$ cat config.mk
export PLATFORM = asap7
export DESIGN_NAME = ups_axi4l_regs_flat
export DESIGN_NICKNAME = d
export VERILOG_FILES = /design/src/rtl/ups_axi4l_regs_if.sv /design/src/rtl/ups_axi4l_regs.sv /design/src/flat_wrapper.sv
export SDC_FILE = /design/constraint.sdc
export NUM_CORES = 1
export LEC_CHECK = 0
export ABC_AREA = 1
export CORE_UTILIZATION = 35
export CORNER = TC
export CTS_CLUSTER_DIAMETER = 20
export DETAILED_ROUTE_END_ITERATION = 7
export DONT_BUFFER_PORTS = 1
export GPL_ROUTABILITY_DRIVEN = 1
export PLACE_DENSITY = 0.53
export SYNTH_ARGS = -nofsm -noshare
export SYNTH_HDL_FRONTEND = slang
export SYNTH_SLANG_ARGS = --single-unit
export TNS_END_PERCENT = 20
$ cat constraint.sdc
# times in ps, capacitances in fF
create_clock -name fclk -period 630 [get_ports fclk]
set_clock_uncertainty 10 [all_clocks]
set_input_delay 31.5 -clock fclk [delete_from_list [all_inputs] [get_ports fclk]]
set_output_delay 31.5 -clock fclk [all_outputs]
set_load 1 [all_outputs]
$ cat src/rtl/ups_axi4l_regs_if.sv
// AXI4-Lite channel bundle between the PS/host master and the UPS register bank.
interface ups_axi4l_regs_if #(
  parameter int unsigned ADDR_W = 32
);

  // Write address channel
  logic [ADDR_W-1:0] awaddr;
  logic [2:0]        awprot;
  logic              awvalid;
  logic              awready;

  // Write data channel
  logic [31:0]       wdata;
  logic [3:0]        wstrb;
  logic              wvalid;
  logic              wready;

  // Write response channel
  logic [1:0]        bresp;
  logic              bvalid;
  logic              bready;

  // Read address channel
  logic [ADDR_W-1:0] araddr;
  logic [2:0]        arprot;
  logic              arvalid;
  logic              arready;

  // Read data channel
  logic [31:0]       rdata;
  logic [1:0]        rresp;
  logic              rvalid;
  logic              rready;

  modport master (
    output awaddr, awprot, awvalid, wdata, wstrb, wvalid, bready,
           araddr, arprot, arvalid, rready,
    input  awready, wready, bresp, bvalid, arready, rdata, rresp, rvalid
  );

  modport slave (
    input  awaddr, awprot, awvalid, wdata, wstrb, wvalid, bready,
           araddr, arprot, arvalid, rready,
    output awready, wready, bresp, bvalid, arready, rdata, rresp, rvalid
  );

endinterface

$ cat src/rtl/ups_axi4l_regs.sv
// AXI4-Lite register bank for the UPS control path: mode, DAC setpoints,
// valve, sequencer counts, start/stop strobes and sequencer status readback.
module ups_axi4l_regs #(
  parameter int unsigned ADDR_W    = 32,
  parameter int unsigned USE_WSTRB = 0,
  parameter int unsigned CNT_W     = 16
) (
  input  logic             fclk,
  input  logic             rst,
  ups_axi4l_regs_if.slave  ca4l,
  output logic [1:0]       mode,
  output logic [11:0]      dac0,
  output logic [11:0]      dac1,
  output logic             dac0_upd,
  output logic             dac1_upd,
  output logic             valve,
  output logic [CNT_W-1:0] loops,
  output logic [CNT_W-1:0] pre_cnt,
  output logic [CNT_W-1:0] run_cnt,
  output logic [CNT_W-1:0] post_cnt,
  output logic             start_stb,
  output logic             stop_stb,
  input  logic [31:0]      status
);

  localparam int unsigned DEC_W  = 8;
  localparam int unsigned DATA_W = 32;
  localparam int unsigned LANES  = DATA_W / 8;

  localparam logic [DEC_W-1:0] A_MODE   = 8'h00;
  localparam logic [DEC_W-1:0] A_DAC0   = 8'h04;
  localparam logic [DEC_W-1:0] A_DAC1   = 8'h08;
  localparam logic [DEC_W-1:0] A_VALVE  = 8'h0C;
  localparam logic [DEC_W-1:0] A_LOOPS  = 8'h10;
  localparam logic [DEC_W-1:0] A_PRE    = 8'h14;
  localparam logic [DEC_W-1:0] A_RUN    = 8'h18;
  localparam logic [DEC_W-1:0] A_POST   = 8'h1C;
  localparam logic [DEC_W-1:0] A_START  = 8'h20;
  localparam logic [DEC_W-1:0] A_STOP   = 8'h24;
  localparam logic [DEC_W-1:0] A_STATUS = 8'h40;

  localparam logic [1:0] RESP_OKAY   = 2'b00;
  localparam logic [1:0] RESP_SLVERR = 2'b10;

  typedef enum logic [1:0] {
    W_IDLE = 2'd0,
    W_DATA = 2'd1,
    W_RESP = 2'd2
  } w_state_t;

  typedef enum logic {
    R_IDLE = 1'b0,
    R_DATA = 1'b1
  } r_state_t;

  w_state_t          w_state_q, w_state_d;
  r_state_t          r_state_q, r_state_d;
  logic              awready_d, wready_d, bvalid_d;
  logic              arready_d, rvalid_d;
  logic [DEC_W-1:0]  w_addr_q;
  logic              aw_hs, w_hs, b_hs, ar_hs, r_hs;
  logic              wr_ok;
  logic [DATA_W-1:0] wr_old;
  logic [DATA_W-1:0] wr_merge;
  logic [DEC_W-1:0]  rd_addr;
  logic [DATA_W-1:0] rd_data;
  logic [1:0]        rd_resp;
  logic              unused_bits;

  assign aw_hs = ca4l.awvalid & ca4l.awready;
  assign w_hs  = ca4l.wvalid  & ca4l.wready;
  assign b_hs  = ca4l.bvalid  & ca4l.bready;
  assign ar_hs = ca4l.arvalid & ca4l.arready;
  assign r_hs  = ca4l.rvalid  & ca4l.rready;

  // Only addr[7:0] is decoded; protection bits are not used.
  assign unused_bits = ^{ca4l.awprot, ca4l.arprot, ca4l.wstrb,
                         ca4l.awaddr[ADDR_W-1:DEC_W], ca4l.araddr[ADDR_W-1:DEC_W]};

  // Write FSM next state; ready/valid are registered copies of the next state.
  always_comb begin
    w_state_d = w_state_q;
    case (w_state_q)
      W_IDLE:  if (aw_hs) w_state_d = W_DATA;
      W_DATA:  if (w_hs)  w_state_d = W_RESP;
      W_RESP:  if (b_hs)  w_state_d = W_IDLE;
      default: w_state_d = W_IDLE;
    endcase
    awready_d = (w_state_d == W_IDLE);
    wready_d  = (w_state_d == W_DATA);
    bvalid_d  = (w_state_d == W_RESP);
  end

  // Write FSM state and handshake outputs.
  always_ff @(posedge fclk) begin
    if (rst) begin
      w_state_q    <= W_IDLE;
      ca4l.awready <= 1'b1;
      ca4l.wready  <= 1'b0;
      ca4l.bvalid  <= 1'b0;
    end else begin
      w_state_q    <= w_state_d;
      ca4l.awready <= awready_d;
      ca4l.wready  <= wready_d;
      ca4l.bvalid  <= bvalid_d;
    end
  end

  // Writable window is word-aligned 0x00..0x24; everything else is an error.
  assign wr_ok = (w_addr_q[1:0] == 2'b00) && (w_addr_q <= A_STOP);

  // Current contents of the addressed register, used to keep unstrobed lanes.
  always_comb begin
    wr_old = '0;
    case (w_addr_q)
      A_MODE:  wr_old = DATA_W'(mode);
      A_DAC0:  wr_old = DATA_W'(dac0);
      A_DAC1:  wr_old = DATA_W'(dac1);
      A_VALVE: wr_old = DATA_W'(valve);
      A_LOOPS: wr_old = DATA_W'(loops);
      A_PRE:   wr_old = DATA_W'(pre_cnt);
      A_RUN:   wr_old = DATA_W'(run_cnt);
      A_POST:  wr_old = DATA_W'(post_cnt);
      default: wr_old = '0;
    endcase
  end

  // Byte-lane merge of write data with the old register value.
  always_comb begin
    wr_merge = '0;
    for (int i = 0; i < int'(LANES); i++) begin
      if ((USE_WSTRB == 0) || ca4l.wstrb[i])
        wr_merge[8*i +: 8] = ca4l.wdata[8*i +: 8];
      else
        wr_merge[8*i +: 8] = wr_old[8*i +: 8];
    end
  end

  // Address latch, write response and register commit on the W handshake.
  always_ff @(posedge fclk) begin
    if (rst) begin
      w_addr_q   <= '0;
      ca4l.bresp <= RESP_OKAY;
      mode       <= '0;
      dac0       <= '0;
      dac1       <= '0;
      valve      <= 1'b0;
      loops      <= '0;
      pre_cnt    <= '0;
      run_cnt    <= '0;
      post_cnt   <= '0;
      dac0_upd   <= 1'b0;
      dac1_upd   <= 1'b0;
      start_stb  <= 1'b0;
      stop_stb   <= 1'b0;
    end else begin
      dac0_upd  <= 1'b0;
      dac1_upd  <= 1'b0;
      start_stb <= 1'b0;
      stop_stb  <= 1'b0;
      if (aw_hs) w_addr_q <= ca4l.awaddr[DEC_W-1:0];
      if (w_hs) begin
        ca4l.bresp <= wr_ok ? RESP_OKAY : RESP_SLVERR;
        if (wr_ok) begin
          case (w_addr_q)
            A_MODE:  mode     <= wr_merge[1:0];
            A_DAC0:  begin dac0 <= wr_merge[11:0]; dac0_upd <= 1'b1; end
            A_DAC1:  begin dac1 <= wr_merge[11:0]; dac1_upd <= 1'b1; end
            A_VALVE: valve    <= wr_merge[0];
            A_LOOPS: loops    <= wr_merge[CNT_W-1:0];
            A_PRE:   pre_cnt  <= wr_merge[CNT_W-1:0];
            A_RUN:   run_cnt  <= wr_merge[CNT_W-1:0];
            A_POST:  post_cnt <= wr_merge[CNT_W-1:0];
            A_START: start_stb <= 1'b1;
            A_STOP:  stop_stb  <= 1'b1;
            default: ;
          endcase
        end
      end
    end
  end

  // Read decode from the live AR address; status is sampled at the AR edge.
  assign rd_addr = ca4l.araddr[DEC_W-1:0];

  always_comb begin
    rd_data = '0;
    rd_resp = RESP_SLVERR;
    if (rd_addr[1:0] == 2'b00) begin
      rd_resp = RESP_OKAY;
      case (rd_addr)
        A_MODE:   rd_data = DATA_W'(mode);
        A_DAC0:   rd_data = DATA_W'(dac0);
        A_DAC1:   rd_data = DATA_W'(dac1);
        A_VALVE:  rd_data = DATA_W'(valve);
        A_LOOPS:  rd_data = DATA_W'(loops);
        A_PRE:    rd_data = DATA_W'(pre_cnt);
        A_RUN:    rd_data = DATA_W'(run_cnt);
        A_POST:   rd_data = DATA_W'(post_cnt);
        A_START:  rd_data = '0;
        A_STOP:   rd_data = '0;
        A_STATUS: rd_data = status;
        default:  rd_resp = RESP_SLVERR;
      endcase
    end
  end

  // Read FSM next state; arready/rvalid are registered copies of the next state.
  always_comb begin
    r_state_d = r_state_q;
    case (r_state_q)
      R_IDLE:  if (ar_hs) r_state_d = R_DATA;
      R_DATA:  if (r_hs)  r_state_d = R_IDLE;
      default: r_state_d = R_IDLE;
    endcase
    arready_d = (r_state_d == R_IDLE);
    rvalid_d  = (r_state_d == R_DATA);
  end

  // Read FSM state, handshake outputs and read data capture.
  always_ff @(posedge fclk) begin
    if (rst) begin
      r_state_q    <= R_IDLE;
      ca4l.arready <= 1'b1;
      ca4l.rvalid  <= 1'b0;
      ca4l.rdata   <= '0;
      ca4l.rresp   <= RESP_OKAY;
    end else begin
      r_state_q    <= r_state_d;
      ca4l.arready <= arready_d;
      ca4l.rvalid  <= rvalid_d;
      if (ar_hs) begin
        ca4l.rdata <= rd_data;
        ca4l.rresp <= rd_resp;
      end
    end
  end

endmodule
$ cat src/flat_wrapper.sv
// flat-port wrapper written by rule: the top's interface ports become plain ports
module ups_axi4l_regs_flat 
#(
  parameter int unsigned ADDR_W    = 32,
  parameter int unsigned USE_WSTRB = 0,
  parameter int unsigned CNT_W     = 16
)
  (fclk, rst, mode, dac0, dac1, dac0_upd, dac1_upd, valve, loops, pre_cnt, run_cnt, post_cnt, start_stb, stop_stb, status, ca4l_awaddr, ca4l_awprot, ca4l_awvalid, ca4l_wdata, ca4l_wstrb, ca4l_wvalid, ca4l_bready, ca4l_araddr, ca4l_arprot, ca4l_arvalid, ca4l_rready, ca4l_awready, ca4l_wready, ca4l_bresp, ca4l_bvalid, ca4l_arready, ca4l_rdata, ca4l_rresp, ca4l_rvalid);
  ups_axi4l_regs_if #(.ADDR_W(ADDR_W)) ca4l_i ();
  input  logic fclk;
  input  logic rst;
  output logic [1:0] mode;
  output logic [11:0] dac0;
  output logic [11:0] dac1;
  output logic dac0_upd;
  output logic dac1_upd;
  output logic valve;
  output logic [CNT_W-1:0] loops;
  output logic [CNT_W-1:0] pre_cnt;
  output logic [CNT_W-1:0] run_cnt;
  output logic [CNT_W-1:0] post_cnt;
  output logic start_stb;
  output logic stop_stb;
  input  logic [31:0] status;
  input wire logic [$bits(ca4l_i.awaddr)-1:0] ca4l_awaddr;
  input wire logic [$bits(ca4l_i.awprot)-1:0] ca4l_awprot;
  input wire logic [$bits(ca4l_i.awvalid)-1:0] ca4l_awvalid;
  input wire logic [$bits(ca4l_i.wdata)-1:0] ca4l_wdata;
  input wire logic [$bits(ca4l_i.wstrb)-1:0] ca4l_wstrb;
  input wire logic [$bits(ca4l_i.wvalid)-1:0] ca4l_wvalid;
  input wire logic [$bits(ca4l_i.bready)-1:0] ca4l_bready;
  input wire logic [$bits(ca4l_i.araddr)-1:0] ca4l_araddr;
  input wire logic [$bits(ca4l_i.arprot)-1:0] ca4l_arprot;
  input wire logic [$bits(ca4l_i.arvalid)-1:0] ca4l_arvalid;
  input wire logic [$bits(ca4l_i.rready)-1:0] ca4l_rready;
  output wire logic [$bits(ca4l_i.awready)-1:0] ca4l_awready;
  output wire logic [$bits(ca4l_i.wready)-1:0] ca4l_wready;
  output wire logic [$bits(ca4l_i.bresp)-1:0] ca4l_bresp;
  output wire logic [$bits(ca4l_i.bvalid)-1:0] ca4l_bvalid;
  output wire logic [$bits(ca4l_i.arready)-1:0] ca4l_arready;
  output wire logic [$bits(ca4l_i.rdata)-1:0] ca4l_rdata;
  output wire logic [$bits(ca4l_i.rresp)-1:0] ca4l_rresp;
  output wire logic [$bits(ca4l_i.rvalid)-1:0] ca4l_rvalid;
  assign ca4l_i.awaddr = ca4l_awaddr;
  assign ca4l_i.awprot = ca4l_awprot;
  assign ca4l_i.awvalid = ca4l_awvalid;
  assign ca4l_i.wdata = ca4l_wdata;
  assign ca4l_i.wstrb = ca4l_wstrb;
  assign ca4l_i.wvalid = ca4l_wvalid;
  assign ca4l_i.bready = ca4l_bready;
  assign ca4l_i.araddr = ca4l_araddr;
  assign ca4l_i.arprot = ca4l_arprot;
  assign ca4l_i.arvalid = ca4l_arvalid;
  assign ca4l_i.rready = ca4l_rready;
  assign ca4l_awready = ca4l_i.awready;
  assign ca4l_wready = ca4l_i.wready;
  assign ca4l_bresp = ca4l_i.bresp;
  assign ca4l_bvalid = ca4l_i.bvalid;
  assign ca4l_arready = ca4l_i.arready;
  assign ca4l_rdata = ca4l_i.rdata;
  assign ca4l_rresp = ca4l_i.rresp;
  assign ca4l_rvalid = ca4l_i.rvalid;
  ups_axi4l_regs #(.ADDR_W(ADDR_W), .USE_WSTRB(USE_WSTRB), .CNT_W(CNT_W)) u_core (.fclk(fclk), .rst(rst), .ca4l(ca4l_i), .mode(mode), .dac0(dac0), .dac1(dac1), .dac0_upd(dac0_upd), .dac1_upd(dac1_upd), .valve(valve), .loops(loops), .pre_cnt(pre_cnt), .run_cnt(run_cnt), .post_cnt(post_cnt), .start_stb(start_stb), .stop_stb(stop_stb), .status(status));
endmodule
Word level (Yosys, flattened, before mapping). Cells that the tools add are included.

Bits in read-only memories: 0. Latch bits: 0. Input port bits: 145. RAM bits: 0. Flip-flop bits (word level): 146. Memories: 0. Output and inout port bits: 136. Word-level logic and storage cells: 88.

$mul: 0. $lt $le $gt $ge: 1. Bitwise logic cells: 9. Shift-type cells: 0. Reduce and logical (&&, ||, !) cells: 17. Add/sub/neg operators: 0. Muxes and demuxes: 16. Div/mod/pow operators: 0. Equal/unequal tests: 23.

Operators with widths (number): $pmux 32 s9 (1); $eq 8x5->1 const B (8); $eq 8x4->1 const B (4); $eq 8x6->1 const B (4); $mux 32 (1); $reduce_and 3->1 (8); $eq 8x3->1 const B (2); $logic_not 8->1 (2); $mux 2 (6); $reduce_or 11->1 (1); $eq 8x7->1 const B (1); $le 8x6->1 const B (1); $logic_not 2->1 (4); $mux 1 (6); $pmux 2 s3 (1); $and 1x1->1 (5); $eq 2x1->1 const B (2); $eq 2x2->1 const B (2); $not 1->1 (4); $reduce_or 3->1 (1); $pmux 1 s2 (1); $logic_and 1x1->1 (1).

Logic depth before layout (Yosys ltp). Gate-level depths: netlist (run 1).

Depth in word-level cells: 4. Gate-level depth with buffers: 11. Depth with buffers taken out: 9.

Worst setup path after synthesis (run 1). No wires, ideal clock.

Path type: reg-to-reg. From: register u_core.w_addr_q[2]. To: register u_core.post_cnt[15]. Stages on the path, launching flop included: 10. Setup slack: 358.3 ps. Buffers on the path: 2. Required time: 599.6 ps. Arrival: 241.4 ps. Library setup time: 20.4 ps. Cells stage by stage: DFFHQNx1 > NAND2x1 > OAI21x1 > NAND2x1 > AOI21x1 > BUFx6f > NAND3x2 > BUFx4f > OAI21x1 > NOR2x2.

Cells in the longest elaborated chain, start to end: 3. Elaborated cells between the ends (all ways): 4. Classes of those cells: 1 x order compare; 1 x eq/ne; 2 x reduce/logical.

Ends and longest elaborated chain: start, declared (RTL line ups_axi4l_regs.sv:60) `logic [DEC_W-1:0] w_addr_q;`; start signal, assigned (RTL line ups_axi4l_regs.sv:161) `if (aw_hs) w_addr_q <= ca4l.awaddr[DEC_W-1:0];`; $le 8x6->1 (RTL line ups_axi4l_regs.sv:110) `assign wr_ok = (w_addr_q[1:0] == 2'b00) && (w_addr_q <= A_STOP);`; $logic_and 1x1->1 (RTL line ups_axi4l_regs.sv:110); $reduce_and 3->1 (no source line) *; end signal, assigned (RTL line ups_axi4l_regs.sv:173) `A_POST: post_cnt <= wr_merge[CNT_W-1:0];`; end, declared (RTL line ups_axi4l_regs.sv:20) `output logic [CNT_W-1:0] post_cnt,`.

Mark *: on every way between the ends. The rest lies on a longest branch, timed or not. A chain may end at the register's enable or synchronous reset.

Worst setup path after layout (run 1).
From: register u_core.w_addr_q[2]. To: register u_core.dac0[2].

Cells in the longest elaborated chain, start to end: 3. Elaborated cells between the ends (all ways): 4. Classes of those cells: 1 x order compare; 1 x eq/ne; 2 x reduce/logical.

Ends and longest elaborated chain: $le 8x6->1 (RTL line ups_axi4l_regs.sv:110); $logic_and 1x1->1 (RTL line ups_axi4l_regs.sv:110); $reduce_and 3->1 (no source line) *; end signal, assigned (RTL line ups_axi4l_regs.sv:145) `dac0 <= '0;`; end signal, assigned (RTL line ups_axi4l_regs.sv:167) `A_DAC0: begin dac0 <= wr_merge[11:0]; dac0_upd <= 1'b1; end`; end, declared (RTL line ups_axi4l_regs.sv:12) `output logic [11:0] dac0,`.

Marked as above.

==> impl_results.rst, run 1 <==
.. list-table::
   :header-rows: 1

   * - Metric
     - Value
   * - Total Negative Setup Slacks
     - 0 ps
   * - Post-Synthesis Cell Area
     - 109.8 um2
   * - Final GP Congestion
     - 0.5523
   * - Worst IR drop on VDD
     - 1.449 mV
   * - R2R Path Start
     - u_core.w_addr_q[2]
   * - Cell with the most instances after synthesis
     - INVx1_ASAP7_75t_R
   * - Routed len/inst
     - 2.377 um
   * - Distinct cell type count of the synthesized netlist
     - 34
   * - Reg2Reg Setup Slack
     - 205 ps
   * - TritonCTS clock tree
     - done
   * - Xor and xnor fraction of the mapped netlist area
     - 0
   * - Iteration-0 DRC count of the detailed router
     - 108
   * - Vias per std cell
     - 6.692
   * - Worst hold path cell count
     - 6
   * - Hold Path Origin
     - ca4l_araddr[5]
   * - Half-perimeter wire length of the detailed placement result
     - 1971 um
   * - Launching element type of the critical path
     - flip-flop
   * - Main combinational cell family by area after synthesis
     - compound AO/OA/AOI/OAI gates
   * - Residual DRC
     - 0
   * - Starting density of the core
     - 0.3544
   * - Critical Setup Path Class
     - reg -> reg
   * - Final layout net count
     - 1255
   * - Number of rows created at floorplan
     - 65
   * - Fraction of final layout cells sized beyond drive strength 1
     - 0.3645
   * - 1st-pass router iterations
     - 4
   * - Cell count after synthesis
     - 873
   * - Tightest Pin Transition
     - 209.2 ps
   * - Clock-pin transition on the worst setup and hold timing paths
     - 19 ps
   * - Placement Cell Area
     - 108.6 um2
   * - Clock Tree Root
     - BUFx4_ASAP7_75t_R
   * - Post-route clock period utilization
     - 0.6740
   * - Total CTS buffers
     - 17
   * - Status
     - complete, no violations
   * - Category of the worst setup path capture point
     - flip-flop
   * - Minimum clock period
     - 424.6 ps
   * - Antenna diodes
     - 0
   * - Length in cells of the worst reg-to-reg path
     - 11
   * - Area overhead of the layout relative to synthesis
     - 21.61%
   * - Standard cell core area
     - 309.9 um2
   * - Library cell with the largest summed area after synthesis
     - DFFHQNx1_ASAP7_75t_R
   * - Die Y-Extent
     - 19.71 um
   * - Insertion delay of the later-clocked pin in the worst-skew pair
     - 89 ps
   * - End of the worst hold path
     - u_core.ca4l.rdata[0]
   * - Share of the core filled with cells in the final layout
     - 0.4310
   * - Data arrival time of the worst path
     - 494 ps
   * - Final Hold Slack
     - 2.566 ps
   * - Fmax achieved
     - 2355 MHz
   * - Slew HR
     - 0.3461
   * - Most common library cells after synthesis
     - 179 x INVx1_ASAP7_75t_R, 142 x DFFHQNx1_ASAP7_75t_R, 79 x AO21x1_ASAP7_75t_R, 77 x AOI21x1_ASAP7_75t_R, 52 x OAI21x1_ASAP7_75t_R
   * - Die area
     - 388.6 um2
   * - Slowest cell on the critical path
     - DFFHQNx1_ASAP7_75t_R
   * - Basic-gate share of the synthesized area counting and, or, nand and nor cells
     - 0.2125
   * - Post-synthesis compound-gate area fraction
     - 0.2857
   * - Final setup fails
     - 0
   * - Power Total
     - 0.0006412 W
   * - Maximum clock path buffer count
     - 2
   * - Total leakage power
     - 118.7 nW
   * - Proportion of synthesized chip area in sequential cells
     - 0.3770
   * - Total power per unit cell area
     - 4801 nW/um2
   * - Number of H-tree levels
     - 4
   * - Maximum number of pins on one net before global-route repair
     - 54
   * - Drt total wl
     - 2976 um
   * - Asr flop ratio synth
     - 0
   * - Total track usage
     - 0.09187
   * - Port bufs
     - 0
   * - End of the worst register-to-register path
     - u_core.dac0[2]
   * - Required time of the worst setup path
     - 700 ps
   * - Clock sink count
     - 142
   * - Vias
     - 8378
   * - Num ports
     - 281
   * - Number of synthesis warnings
     - 1
   * - Width of the chip
     - 19.71 um
   * - Number of hold-slack violations in the final timing report
     - 0
   * - Cell types with the largest area share after synthesis
     - DFFHQNx1_ASAP7_75t_R 38%, AOI21x1_ASAP7_75t_R 8.2%, INVx1_ASAP7_75t_R 7.1%, AO21x1_ASAP7_75t_R 6.3%, OAI22x1_ASAP7_75t_R 5.7%
   * - Post-route design area
     - 133.6 um2
   * - Grt total ovfl
     - 0
   * - Most used flip-flop cell after synthesis
     - DFFHQNx1_ASAP7_75t_R
   * - Chain of cells forming the critical path
     - NAND2x1, OAI21x1, NAND2x1, AOI21x1, BUFx6f, NAND2x2, INVx3, NAND2x2, BUFx2, AOI21x1, BUFx2
   * - Proportion of netlist area held by the largest area contributor
     - 0.3770
   * - Crit path largest cell delay
     - 73 ps
   * - Adder-cell share of the synthesized area
     - 0
   * - Mean post-synth cell area
     - 0.1258 um2
   * - Wire length of the first global-routing pass
     - 4322 um
   * - Final slew viol count
     - 0
   * - Number of global-route vias before repair
     - 7526
   * - Register bit count reported by yosys
     - 142
   * - Highest fanout seen on the critical path
     - 44
   * - Antenna Violating Nets Remaining
     - 0
   * - Unrepaired setup endpoints after global routing
     - no
   * - Max-capacitance violation count
     - 0
   * - Path class of the lowest-slack min-delay path
     - in -> reg
-- area by class of cell --
type / instances / area (um2)
tap: 130 / 3.791
timing repair buffer: 274 / 20.24
clock inverter: 11 / 0.9914
multi-input combinational: 488 / 54.72
inverter: 185 / 8.252
sequential: 142 / 41.41
clock buffer: 20 / 4.082
fill: 1611 / 176.3
tie: 2 / 0.08748
-- where the power goes --
| part | switching (W) | internal (W) |
|---|---|---|
| clock | 0.000119 | 0.000144 |
| combinational | 0.0000513 | 0.0000441 |
| sequential | 0.00000502 | 0.000278 |
-- worst max-delay path, delay by kind of cell, from the launching register on --
family | cells | cell delay [ps]
flip-flops | 1 | 73
AND/OR/NAND/NOR | 4 | 130
buffers and inverters | 4 | 146
AO/OA/AOI/OAI | 3 | 36
-- per-stage QoR --
| step | setup slack (ps) | cells |
|---|---|---|
| global placement | 246.7 | 950 |
| CTS | 207.4 | 1179 |
| detailed placement | 244.2 | 950 |
| finish | 205.4 | 1252 |
| global route | 186.0 | 1252 |
| floorplan | 358.3 | 874 |
-- sequential cells by signal (all words and copies together), names as in the netlist, 8 cells and up --
name / cells
u_core.w_addr_q: 8
u_core.run_cnt: 16
u_core.loops: 16
u_core.dac1: 12
u_core.dac0: 12
u_core.post_cnt: 16
u_core.ca4l.rdata: 32
u_core.pre_cnt: 16
-- how the worst max path moves through the flow --
stage                        from             endpoint  slack, ps  cells after the start
4_1_cts        u_core.w_addr_q[2]    u_core.run_cnt[8]        207                     10
3_5_place_dp   u_core.w_addr_q[2]   u_core.post_cnt[6]        244                      8
6_report       u_core.w_addr_q[2]       u_core.dac0[2]        205                     11
5_1_grt        u_core.w_addr_q[2]   u_core.run_cnt[10]        186                     10
2_1_floorplan  u_core.w_addr_q[2]  u_core.post_cnt[15]        358                      9
3_3_place_gp   u_core.w_addr_q[2]   u_core.post_cnt[6]        247                      8
-- metal layers --
metal | wire, um | vias up | track usage
M7 | 0 | - | 0
M6 | 0 | 0 | 0
M5 | 92 | 0 | 0.02032
M4 | 294 | 114 | 0.03991
M3 | 1374 | 456 | 0.1772
M2 | 1214 | 4540 | 0.2109
M1 | - | 3268 | -
-- cells in the final DEF, fill, tap and decap left out, drive strengths merged, types with 3 or more instances in the layout --
| cell type | Yosys | routed |
|---|---|---|
| BUF | 57 | 294 |
| INV | 185 | 196 |
| DFFHQN | 142 | 142 |
| AO21 | 79 | 79 |
| AOI21 | 77 | 77 |
| NOR2 | 53 | 53 |
| OAI21 | 52 | 52 |
| NAND2 | 50 | 50 |
| AND3 | 48 | 48 |
| OAI22 | 43 | 43 |
| AND2 | 26 | 26 |
| OA21 | 24 | 24 |
| NAND3 | 22 | 22 |
| OA211 | 5 | 5 |
| OR3 | 3 | 3 |
-- repair_timing --
| action | 4_1_cts | 5_1_grt |
|---|---|---|
| hold buffers | 198 | 73 |
| hold endpoints to repair | 138 | 38 |
| setup buffers | 0 | 0 |
-- logic make-up (layout without fill, tap and decap cells) --
family,count (synthesis),after routing
other,1,2
buffers and inverters,242,490
AOI/OAI and AO/OA,281,281
DFF,142,142
and+or+nand+nor,207,207
(Power assumes the default switching activity.)
==> run 2, diff against run 1 <==
==> constraint.sdc (replaced) <==
# times in ps, capacitances in fF
create_clock -name fclk -period 415 [get_ports fclk]
set_clock_uncertainty 10 [all_clocks]
set_input_delay 20.75 -clock fclk [delete_from_list [all_inputs] [get_ports fclk]]
set_output_delay 20.75 -clock fclk [all_outputs]
set_load 1 [all_outputs]
==> impl_results.rst, run 2 (synthesized netlist as in run 1, its figures left out) <==
.. list-table::
   :header-rows: 1

   * - Metric
     - Value
   * - Num ports
     - 281 (unchanged)
   * - Final Hold Slack
     - 4.655 ps (+2.089 ps)
   * - Wire length of the first global-routing pass
     - 4311 um (-0.25%)
   * - Clock sink count
     - 142 (unchanged)
   * - Worst IR drop on VDD
     - 2.620 mV (+81%)
   * - End of the worst register-to-register path
     - u_core.run_cnt[10]
   * - Proportion of power drawn by the clock network
     - 0.453 (+0.043)
   * - Critical Setup Path Class
     - reg -> reg
   * - Maximum number of pins on one net before global-route repair
     - 45 (-17%)
   * - Standard cell core area
     - 309.9 um2 (unchanged)
   * - Final layout net count
     - 1322 (+5.3%)
   * - Number of global-route vias before repair
     - 7563 (+0.49%)
   * - Half-perimeter wire length of the detailed placement result
     - 2023 um (+2.7%)
   * - Sequential group share of total power
     - 0.402 (-0.040)
   * - Clock Tree Root
     - BUFx4_ASAP7_75t_R
   * - Antenna diodes
     - 0 (unchanged)
   * - Switching share of power
     - 0.2502 (-0.02290)
   * - Iteration-0 DRC count of the detailed router
     - 107 (-0.93%)
   * - Total Negative Setup Slacks
     - 0 ps (unchanged)
   * - M2 layer wirelength in the final routing
     - 1225 um (+0.91%)
   * - Top register by number of flip-flops
     - u_core.ca4l.rdata
   * - End of the worst hold path
     - u_core.ca4l.rdata[1]
   * - Crit path largest cell delay
     - 72 ps (about the same)
   * - Area overhead of the layout relative to synthesis
     - 27.78%
   * - WL M4
     - 309 um (+5.1%)
   * - Placement Cell Area
     - 109.7 um2 (+0.97%)
   * - Commonest cells after routing, fill and taps aside
     - 327 x BUFx2_ASAP7_75t_R, 178 x INVx1_ASAP7_75t_R, 142 x DFFHQNx1_ASAP7_75t_R
   * - CP startpoint
     - u_core.w_addr_q[2]
   * - Cell family with most CP delay
     - buffers and inverters
   * - Maximum clock path buffer count
     - 2 (unchanged)
   * - Data arrival time of the worst path
     - 429 ps (-65 ps)
   * - Final setup fails
     - 0 (unchanged)
   * - Internal power consumption
     - 0.0008014 W (+72%)
   * - Minimum clock period
     - 366.7 ps (-57.94 ps)
   * - TritonCTS clock tree
     - done
   * - Unrepaired setup endpoints after global routing
     - no
   * - Post-route design area
     - 140.3 um2 (+5.1%)
   * - Worst hold path cell count
     - 7 (+1)
   * - Starting density of the core
     - 0.3544 (unchanged)
   * - Clock-pin transition on the worst setup and hold timing paths
     - 17 ps (-3 ps)
   * - Fmax achieved
     - 2727 MHz (+16%)
   * - Final GP Congestion
     - 0.5624 (+1.8%)
   * - Die Y-Extent
     - 19.71 um (unchanged)
   * - Share of the core filled with cells in the final layout
     - 0.4529 (+0.02188)
   * - Drt total wl
     - 3051 um (+2.5%)
   * - Highest fanout seen on the critical path
     - 24 (-45%)
   * - Number of H-tree levels
     - 4 (unchanged)
   * - Path class of the lowest-slack min-delay path
     - in -> reg
   * - Residual DRC
     - 0 (unchanged)
   * - Final slew viol count
     - 0 (unchanged)
   * - Number of rows created at floorplan
     - 65 (unchanged)
   * - Antenna Violating Nets Remaining
     - 0 (unchanged)
   * - Post-placement worst setup slack
     - 80.92 ps (-163.3 ps)
   * - Max-capacitance violation count
     - 0 (unchanged)
   * - Worst path buffer plus inverter count
     - 3 (-1)
   * - Tightest Pin Transition
     - 201.4 ps (-7.811 ps)
   * - Routed len/inst
     - 2.311 um (-2.8%)
   * - Grt total ovfl
     - 0 (unchanged)
   * - Total CTS buffers
     - 17 (unchanged)
   * - Hold Path Origin
     - ca4l_araddr[3]
   * - Width of the chip
     - 19.71 um (unchanged)
   * - Max reg flops
     - 32 (unchanged)
   * - Slowest cell on the critical path
     - DFFHQNx1_ASAP7_75t_R
   * - Final Worst Setup Slack
     - 48.33 ps (-157.1 ps)
   * - Chain of cells forming the critical path
     - NAND2x1, OAI21x1, NAND2x1, AOI21x1, NAND2x2, BUFx10, OAI21x1, BUFx2, AOI21x1, BUFx2
   * - Post-route clock period utilization
     - 0.8835 (+0.2096)
   * - Filler Cells Inserted
     - 1600 (-0.68%)
   * - Net switching power
     - 0.0002674 W (+53%)
   * - Slew HR
     - 0.3705 (+0.02441)
   * - Insertion delay of the later-clocked pin in the worst-skew pair
     - 89 ps (about the same)
   * - M3 wire length
     - 1405 um (+2.3%)
   * - Status
     - complete, no violations
   * - Port bufs
     - 0 (unchanged)
   * - Leading cell type in the layout, fill and taps excluded
     - BUFx2_ASAP7_75t_R
   * - 1st-pass router iterations
     - 4 (unchanged)
   * - Required time of the worst setup path
     - 477 ps (-222 ps)
   * - Vias
     - 8661 (+3.4%)
   * - Category of the worst setup path capture point
     - flip-flop
   * - Combinational fraction of design power
     - 0.145 (-0.004)
   * - Number of hold-slack violations in the final timing report
     - 0 (unchanged)
   * - Fraction of final layout cells sized beyond drive strength 1
     - 0.4008 (+0.03631)
   * - Die area
     - 388.6 um2 (unchanged)
   * - Total leakage power
     - 128.8 nW (+8.5%)
   * - Vias per std cell
     - 6.561 (-1.9%)
   * - Total track usage
     - 0.09222 (+0.0003584)
   * - Length in cells of the worst reg-to-reg path
     - 10 (-1)
   * - Total power per unit cell area
     - 7616 nW/um2 (+59%)
   * - R2R Path Start
     - u_core.w_addr_q[2]
   * - Launching element type of the critical path
     - flip-flop
   * - Reg2Reg Setup Slack
     - 48 ps (-157 ps)
==> run 2: cell count changes in the layout (fill, tap and decap cells not counted), sizes merged <==
| cell | previous run | this run |
|---|---|---|
| INV | 196 | 190 |
| BUF | 294 | 367 |
| CKINVDC | 0 | 1 |
==> run 2: metal layers <==
layer	share of wire	GRT usage	vias up
M1	-	-	3403
M2	0.40	0.2104	4665
M3	0.46	0.1739	476
M4	0.10	0.04172	117
M5	0.036	0.02589	0
M6	0	0	0
M7	0	0	-
==> run 2: layout make-up <==
type | instances | area [um2] | share of cell area
inverters | 185 | 8.252 | 0.05880
well taps | 130 | 3.791 | 0.02701
clock inverters | 6 | 0.7727 | 0.005506
tie cells | 2 | 0.08748 | 0.0006233
repair buffers | 341 | 25.44 | 0.1813
flip-flops and latches | 142 | 41.41 | 0.2950
clock buffers | 26 | 5.876 | 0.04187
multi-input cells | 488 | 54.72 | 0.3899
==> run 2: power by group through the flow <==
| stage | Sequential [W] | Clock, W | Combinational, W |
|---|---|---|---|
| floorplan | 0.000443 | 0 | 0.0000919 |
| global placement | 0.000443 | 0 | 0.0000941 |
| detailed placement | 0.000444 | 0 | 0.0000946 |
| CTS | 0.000430 | 0.000487 | 0.000135 |
| global route | 0.000430 | 0.000500 | 0.000163 |
| finish | 0.000430 | 0.000484 | 0.000155 |
==> run 2: through the flow <==
stage                     cells  total power [W]
final                      1320         0.001069
after global routing       1320         0.001093
after CTS                  1192         0.001053
after floorplan             874        0.0005346
after detailed placement    960        0.0005381
after global placement      960        0.0005376
==> run 2: how the worst max path moves through the flow <==
stage,end,depth (start not counted),slack [ps]
6_report,u_core.run_cnt[10],10,48
5_1_grt,u_core.run_cnt[6],10,32
4_1_cts,u_core.post_cnt[14],10,50
3_5_place_dp,u_core.post_cnt[4],8,81
3_3_place_gp,u_core.post_cnt[3],8,82
2_1_floorplan,u_core.post_cnt[15],9,143
==> run 2: what timing repair did <==
| item | CTS | global route |
|---|---|---|
| hold buffers | 200 | 128 |
| setup buffers | 0 | 0 |
| endpoints found under the hold margin | 138 | 44 |
| endpoints found under the setup margin | 0 | 0 |
==> run 2: worst register-to-register path, stage by stage, from the launching register on <==
cell and delay, ps:
DFFHQNx1_ASAP7_75t_R 72, NAND2x1_ASAP7_75t_R 32, OAI21x1_ASAP7_75t_R 14, NAND2x1_ASAP7_75t_R 14, AOI21x1_ASAP7_75t_R 34, NAND2x2_ASAP7_75t_R 47
BUFx10_ASAP7_75t_R 46, OAI21x1_ASAP7_75t_R 22, BUFx2_ASAP7_75t_R 28, AOI21x1_ASAP7_75t_R 12, BUFx2_ASAP7_75t_R 20
==> run 3, diff against run 2 <==
--- a/config.mk
+++ b/config.mk
@@ -5,7 +5,6 @@
 export SDC_FILE = /design/constraint.sdc
 export NUM_CORES = 1
 export LEC_CHECK = 0
-export ABC_AREA = 1
 export CORE_UTILIZATION = 35
 export CORNER = TC
 export CTS_CLUSTER_DIAMETER = 20
==> impl_results.rst, run 3 <==
.. list-table::
   :header-rows: 1

   * - Metric
     - Value
   * - Fraction of final layout cells sized beyond drive strength 1
     - 0.4803 (+0.07947)
   * - Grt total ovfl
     - 0 (unchanged)
   * - Share of the core filled with cells in the final layout
     - 0.4534 (+0.0005640)
   * - Number of hold-slack violations in the final timing report
     - 0 (unchanged)
   * - Total power per unit cell area
     - 7816 nW/um2 (+2.6%)
   * - Clock Tree Root
     - BUFx4_ASAP7_75t_R
   * - Status
     - complete, no violations
   * - Num ports
     - 281 (unchanged)
   * - Quantity of gates resized following cts
     - 0
   * - Cell types with the largest area share after synthesis
     - DFFHQNx1_ASAP7_75t_R 42%, OA211x2_ASAP7_75t_R 12%, NAND2x1_ASAP7_75t_R 9.5%, INVx1_ASAP7_75t_R 6.6%, AND2x2_ASAP7_75t_R 3.6%
   * - Path class of the lowest-slack min-delay path
     - in -> reg
   * - Vias
     - 8436 (-2.6%)
   * - Drt total wl
     - 3039 um (-0.39%)
   * - Total leakage power
     - 120.6 nW (-6.4%)
   * - Total Negative Setup Slacks
     - 0 ps (unchanged)
   * - Critical Setup Path Class
     - reg -> reg
   * - Final setup fails
     - 0 (unchanged)
   * - Leading cell type in the layout, fill and taps excluded
     - BUFx2_ASAP7_75t_R
   * - Required time of the worst setup path
     - 478 ps (about the same)
   * - Filler Cells Inserted
     - 1409 (-12%)
   * - Die area
     - 351.1 um2 (-9.7%)
   * - Most common library cells after synthesis
     - 149 x INVx1_ASAP7_75t_R, 142 x DFFHQNx1_ASAP7_75t_R, 106 x NAND2x1_ASAP7_75t_R, 103 x OA211x2_ASAP7_75t_R, 44 x BUFx2_ASAP7_75t_R
   * - Storage element area
     - 41.41 um2 (unchanged)
   * - Crit path largest cell delay
     - 68 ps (-4 ps)
   * - Worst path buffer plus inverter count
     - 2 (-1)
   * - Minimum clock period
     - 341.8 ps (-24.86 ps)
   * - Number of H-tree levels
     - 4 (unchanged)
   * - Area of the multi-input gates
     - 45.91 um2 (-16%)
   * - Clock-pin transition on the worst setup and hold timing paths
     - 19 ps (+3 ps)
   * - Commonest cells after routing, fill and taps aside
     - 274 x BUFx2_ASAP7_75t_R, 148 x INVx1_ASAP7_75t_R, 142 x DFFHQNx1_ASAP7_75t_R
   * - Max-capacitance violation count
     - 0 (unchanged)
   * - Vias per std cell
     - 7.254 (+11%)
   * - Clock sink count
     - 142 (unchanged)
   * - Final GP Congestion
     - 0.5605 (-0.34%)
   * - Antenna Violating Nets Remaining
     - 0 (unchanged)
   * - TritonCTS clock tree
     - done
   * - Length in cells of the worst reg-to-reg path
     - 7 (-3)
   * - Post-route clock period utilization
     - 0.8236 (-0.05989)
   * - Starting density of the core
     - 0.3568 (+0.002371)
   * - Final slew viol count
     - 0 (unchanged)
   * - Final layout net count
     - 1173 (-11%)
   * - Die Y-Extent
     - 18.74 um (-5.0%)
   * - Post-Synthesis Cell Area
     - 98.05 um2 (-11%)
   * - Power Total
     - 0.0009739 W (-8.9%)
   * - Launching element type of the critical path
     - flip-flop
   * - Half-perimeter wire length of the detailed placement result
     - 2065 um (+2.1%)
   * - Residual DRC
     - 0 (unchanged)
   * - Final Hold Slack
     - 4.720 ps (+0.06424 ps)
   * - Logic depth of the worst path, buffers included
     - 7 (-3)
   * - Port bufs
     - 0 (unchanged)
   * - 1st-pass router iterations
     - 4 (unchanged)
   * - Number of synthesis warnings
     - 1 (unchanged)
   * - Cell with the most instances after synthesis
     - INVx1_ASAP7_75t_R
   * - Register bit count reported by yosys
     - 142 (unchanged)
   * - Number of rows created at floorplan
     - 61 (-6.2%)
   * - Total track usage
     - 0.1015 (+0.009272)
   * - Max reg flops
     - 32 (unchanged)
   * - Antenna diodes
     - 0 (unchanged)
   * - Worst hold path cell count
     - 5 (-2)
   * - Data arrival time of the worst path
     - 404 ps (-25 ps)
   * - Maximum number of pins on one net before global-route repair
     - 86 (+91%)
   * - Distinct cell type count of the synthesized netlist
     - 35 (+2.9%)
   * - Mean post-synth cell area
     - 0.1262 um2 (+0.30%)
   * - Proportion of netlist area held by the largest area contributor
     - 0.4223 (+0.04530)
   * - Most used flip-flop cell after synthesis
     - DFFHQNx1_ASAP7_75t_R
   * - Library cell with the largest summed area after synthesis
     - DFFHQNx1_ASAP7_75t_R
   * - Proportion of synthesized chip area in sequential cells
     - 0.4223 (+0.04530)
   * - Number of placed instances, taps included
     - 857 (-11%)
   * - Insertion delay of the later-clocked pin in the worst-skew pair
     - 86 ps (-3 ps)
   * - Tightest Pin Transition
     - 162.6 ps (-38.88 ps)
   * - Width of the chip
     - 18.74 um (-5.0%)
   * - Standard cell core area
     - 274.8 um2 (-11%)
   * - Asr flop ratio synth
     - 0 (unchanged)
   * - Top register by number of flip-flops
     - u_core.ca4l.rdata
   * - Iteration-0 DRC count of the detailed router
     - 215 (+100%)
   * - Highest fanout seen on the critical path
     - 15 (-38%)
   * - Cell count after synthesis
     - 777 (-11%)
   * - Maximum clock path buffer count
     - 2 (unchanged)
   * - Fmax achieved
     - 2926 MHz (+7.3%)
   * - Routed len/inst
     - 2.613 um (+13%)
   * - Chain of cells forming the critical path
     - NAND2x1, OR3x1, OR3x1, BUFx6f, NAND2x1, OA211x2, BUFx2
   * - Category of the worst setup path capture point
     - flip-flop
   * - Wire length of the first global-routing pass
     - 4303 um (-0.19%)
   * - Count of placed standard cells in the final layout, fillers left out
     - 1163 (-12%)
   * - Area overhead of the layout relative to synthesis
     - 27.09%
   * - Cell family with most CP delay
     - simple AND/OR/NAND/NOR gates
   * - Slowest cell on the critical path
     - OR3x1_ASAP7_75t_R
   * - Number of global-route vias before repair
     - 7313 (-3.3%)
   * - Unrepaired setup endpoints after global routing
     - no
   * - Total CTS buffers
     - 17 (unchanged)
   * - Worst IR drop on VDD
     - 3.543 mV (+35%)
   * - Slew HR
     - 0.4920 (+0.1215)
==> run 3: cell types whose count changed after synthesis, moves of 23 or more <==
cell                 change
AND2x2_ASAP7_75t_R      +29
AND3x1_ASAP7_75t_R      -36
AO21x1_ASAP7_75t_R      -65
AO32x1_ASAP7_75t_R      +24
AOI21x1_ASAP7_75t_R     -75
INVx1_ASAP7_75t_R       -30
NAND2x1_ASAP7_75t_R     +77
NOR2x1_ASAP7_75t_R      -29
OA211x2_ASAP7_75t_R     +98
OAI21x1_ASAP7_75t_R     -47
OAI22x1_ASAP7_75t_R     -43
OR3x1_ASAP7_75t_R       +23
==> run 3: kinds of logic after synthesis <==
logic type      count (synthesis)  synth area share
flops                         142            0.4223
compound gates                222            0.2755
other cells                     1         0.0004461
simple gates                  210            0.1927
buf+inv                       202            0.1090
==> run 3: worst register-to-register path, stage delays in order (launching register included) <==
cell,delay [ps]
DFFHQNx1_ASAP7_75t_R,65
NAND2x1_ASAP7_75t_R,24
OR3x1_ASAP7_75t_R,49
OR3x1_ASAP7_75t_R,69
BUFx6f_ASAP7_75t_R,46
NAND2x1_ASAP7_75t_R,20
OA211x2_ASAP7_75t_R,28
BUFx2_ASAP7_75t_R,18
==> run 3: cell type report <==
type                       instances  share of cell area
timing repair buffer             284              0.1687
multi-input combinational        432              0.3684
tie                                2           0.0007020
inverter                         149             0.05242
clock buffer                      24             0.04154
clock inverter                     8            0.007371
tap                              122             0.02855
sequential                       142              0.3323
==> run 3: power by group <==
part           internal (W)  total, W  switching (W)
Sequential         0.000419  0.000425     0.00000606
Clock              0.000270  0.000446       0.000176
Combinational     0.0000505  0.000103      0.0000520
Total              0.000740  0.000974       0.000234
==> run 3: metrics by stage <==
stage | instance area, um2 | setup slack (ps)
finish | 124.6 | 73.19
global route | 124.6 | 61.85
CTS | 117.8 | 76.89
detailed placement | 98.55 | 83.94
global placement | 98.55 | 85.84
floorplan | 98.09 | 132.2
==> run 3: repair_timing <==
item | in CTS | in global routing
setup endpoints to repair | 0 | 0
endpoints found under the hold margin | 140 | 43
hold buffers | 181 | 93
setup buffers | 0 | 0
==> run 3: path summary, 6_finish.rpt <==
check	from	endpoint	slack, ps
min reg2reg	u_core.w_addr_q[2]	u_core.start_stb	55
min	ca4l_araddr[0]	u_core.ca4l.rdata[12]	5
max	u_core.w_addr_q[1]	u_core.loops[5]	73
max reg2reg	u_core.w_addr_q[1]	u_core.loops[5]	73
==> run 3: layer usage <==
metal,routed length [um],GRT usage
M2,1091,0.2225
M3,1356,0.1883
M4,428,0.05418
M6,0,0
M5,162,0.03628
M7,0,0
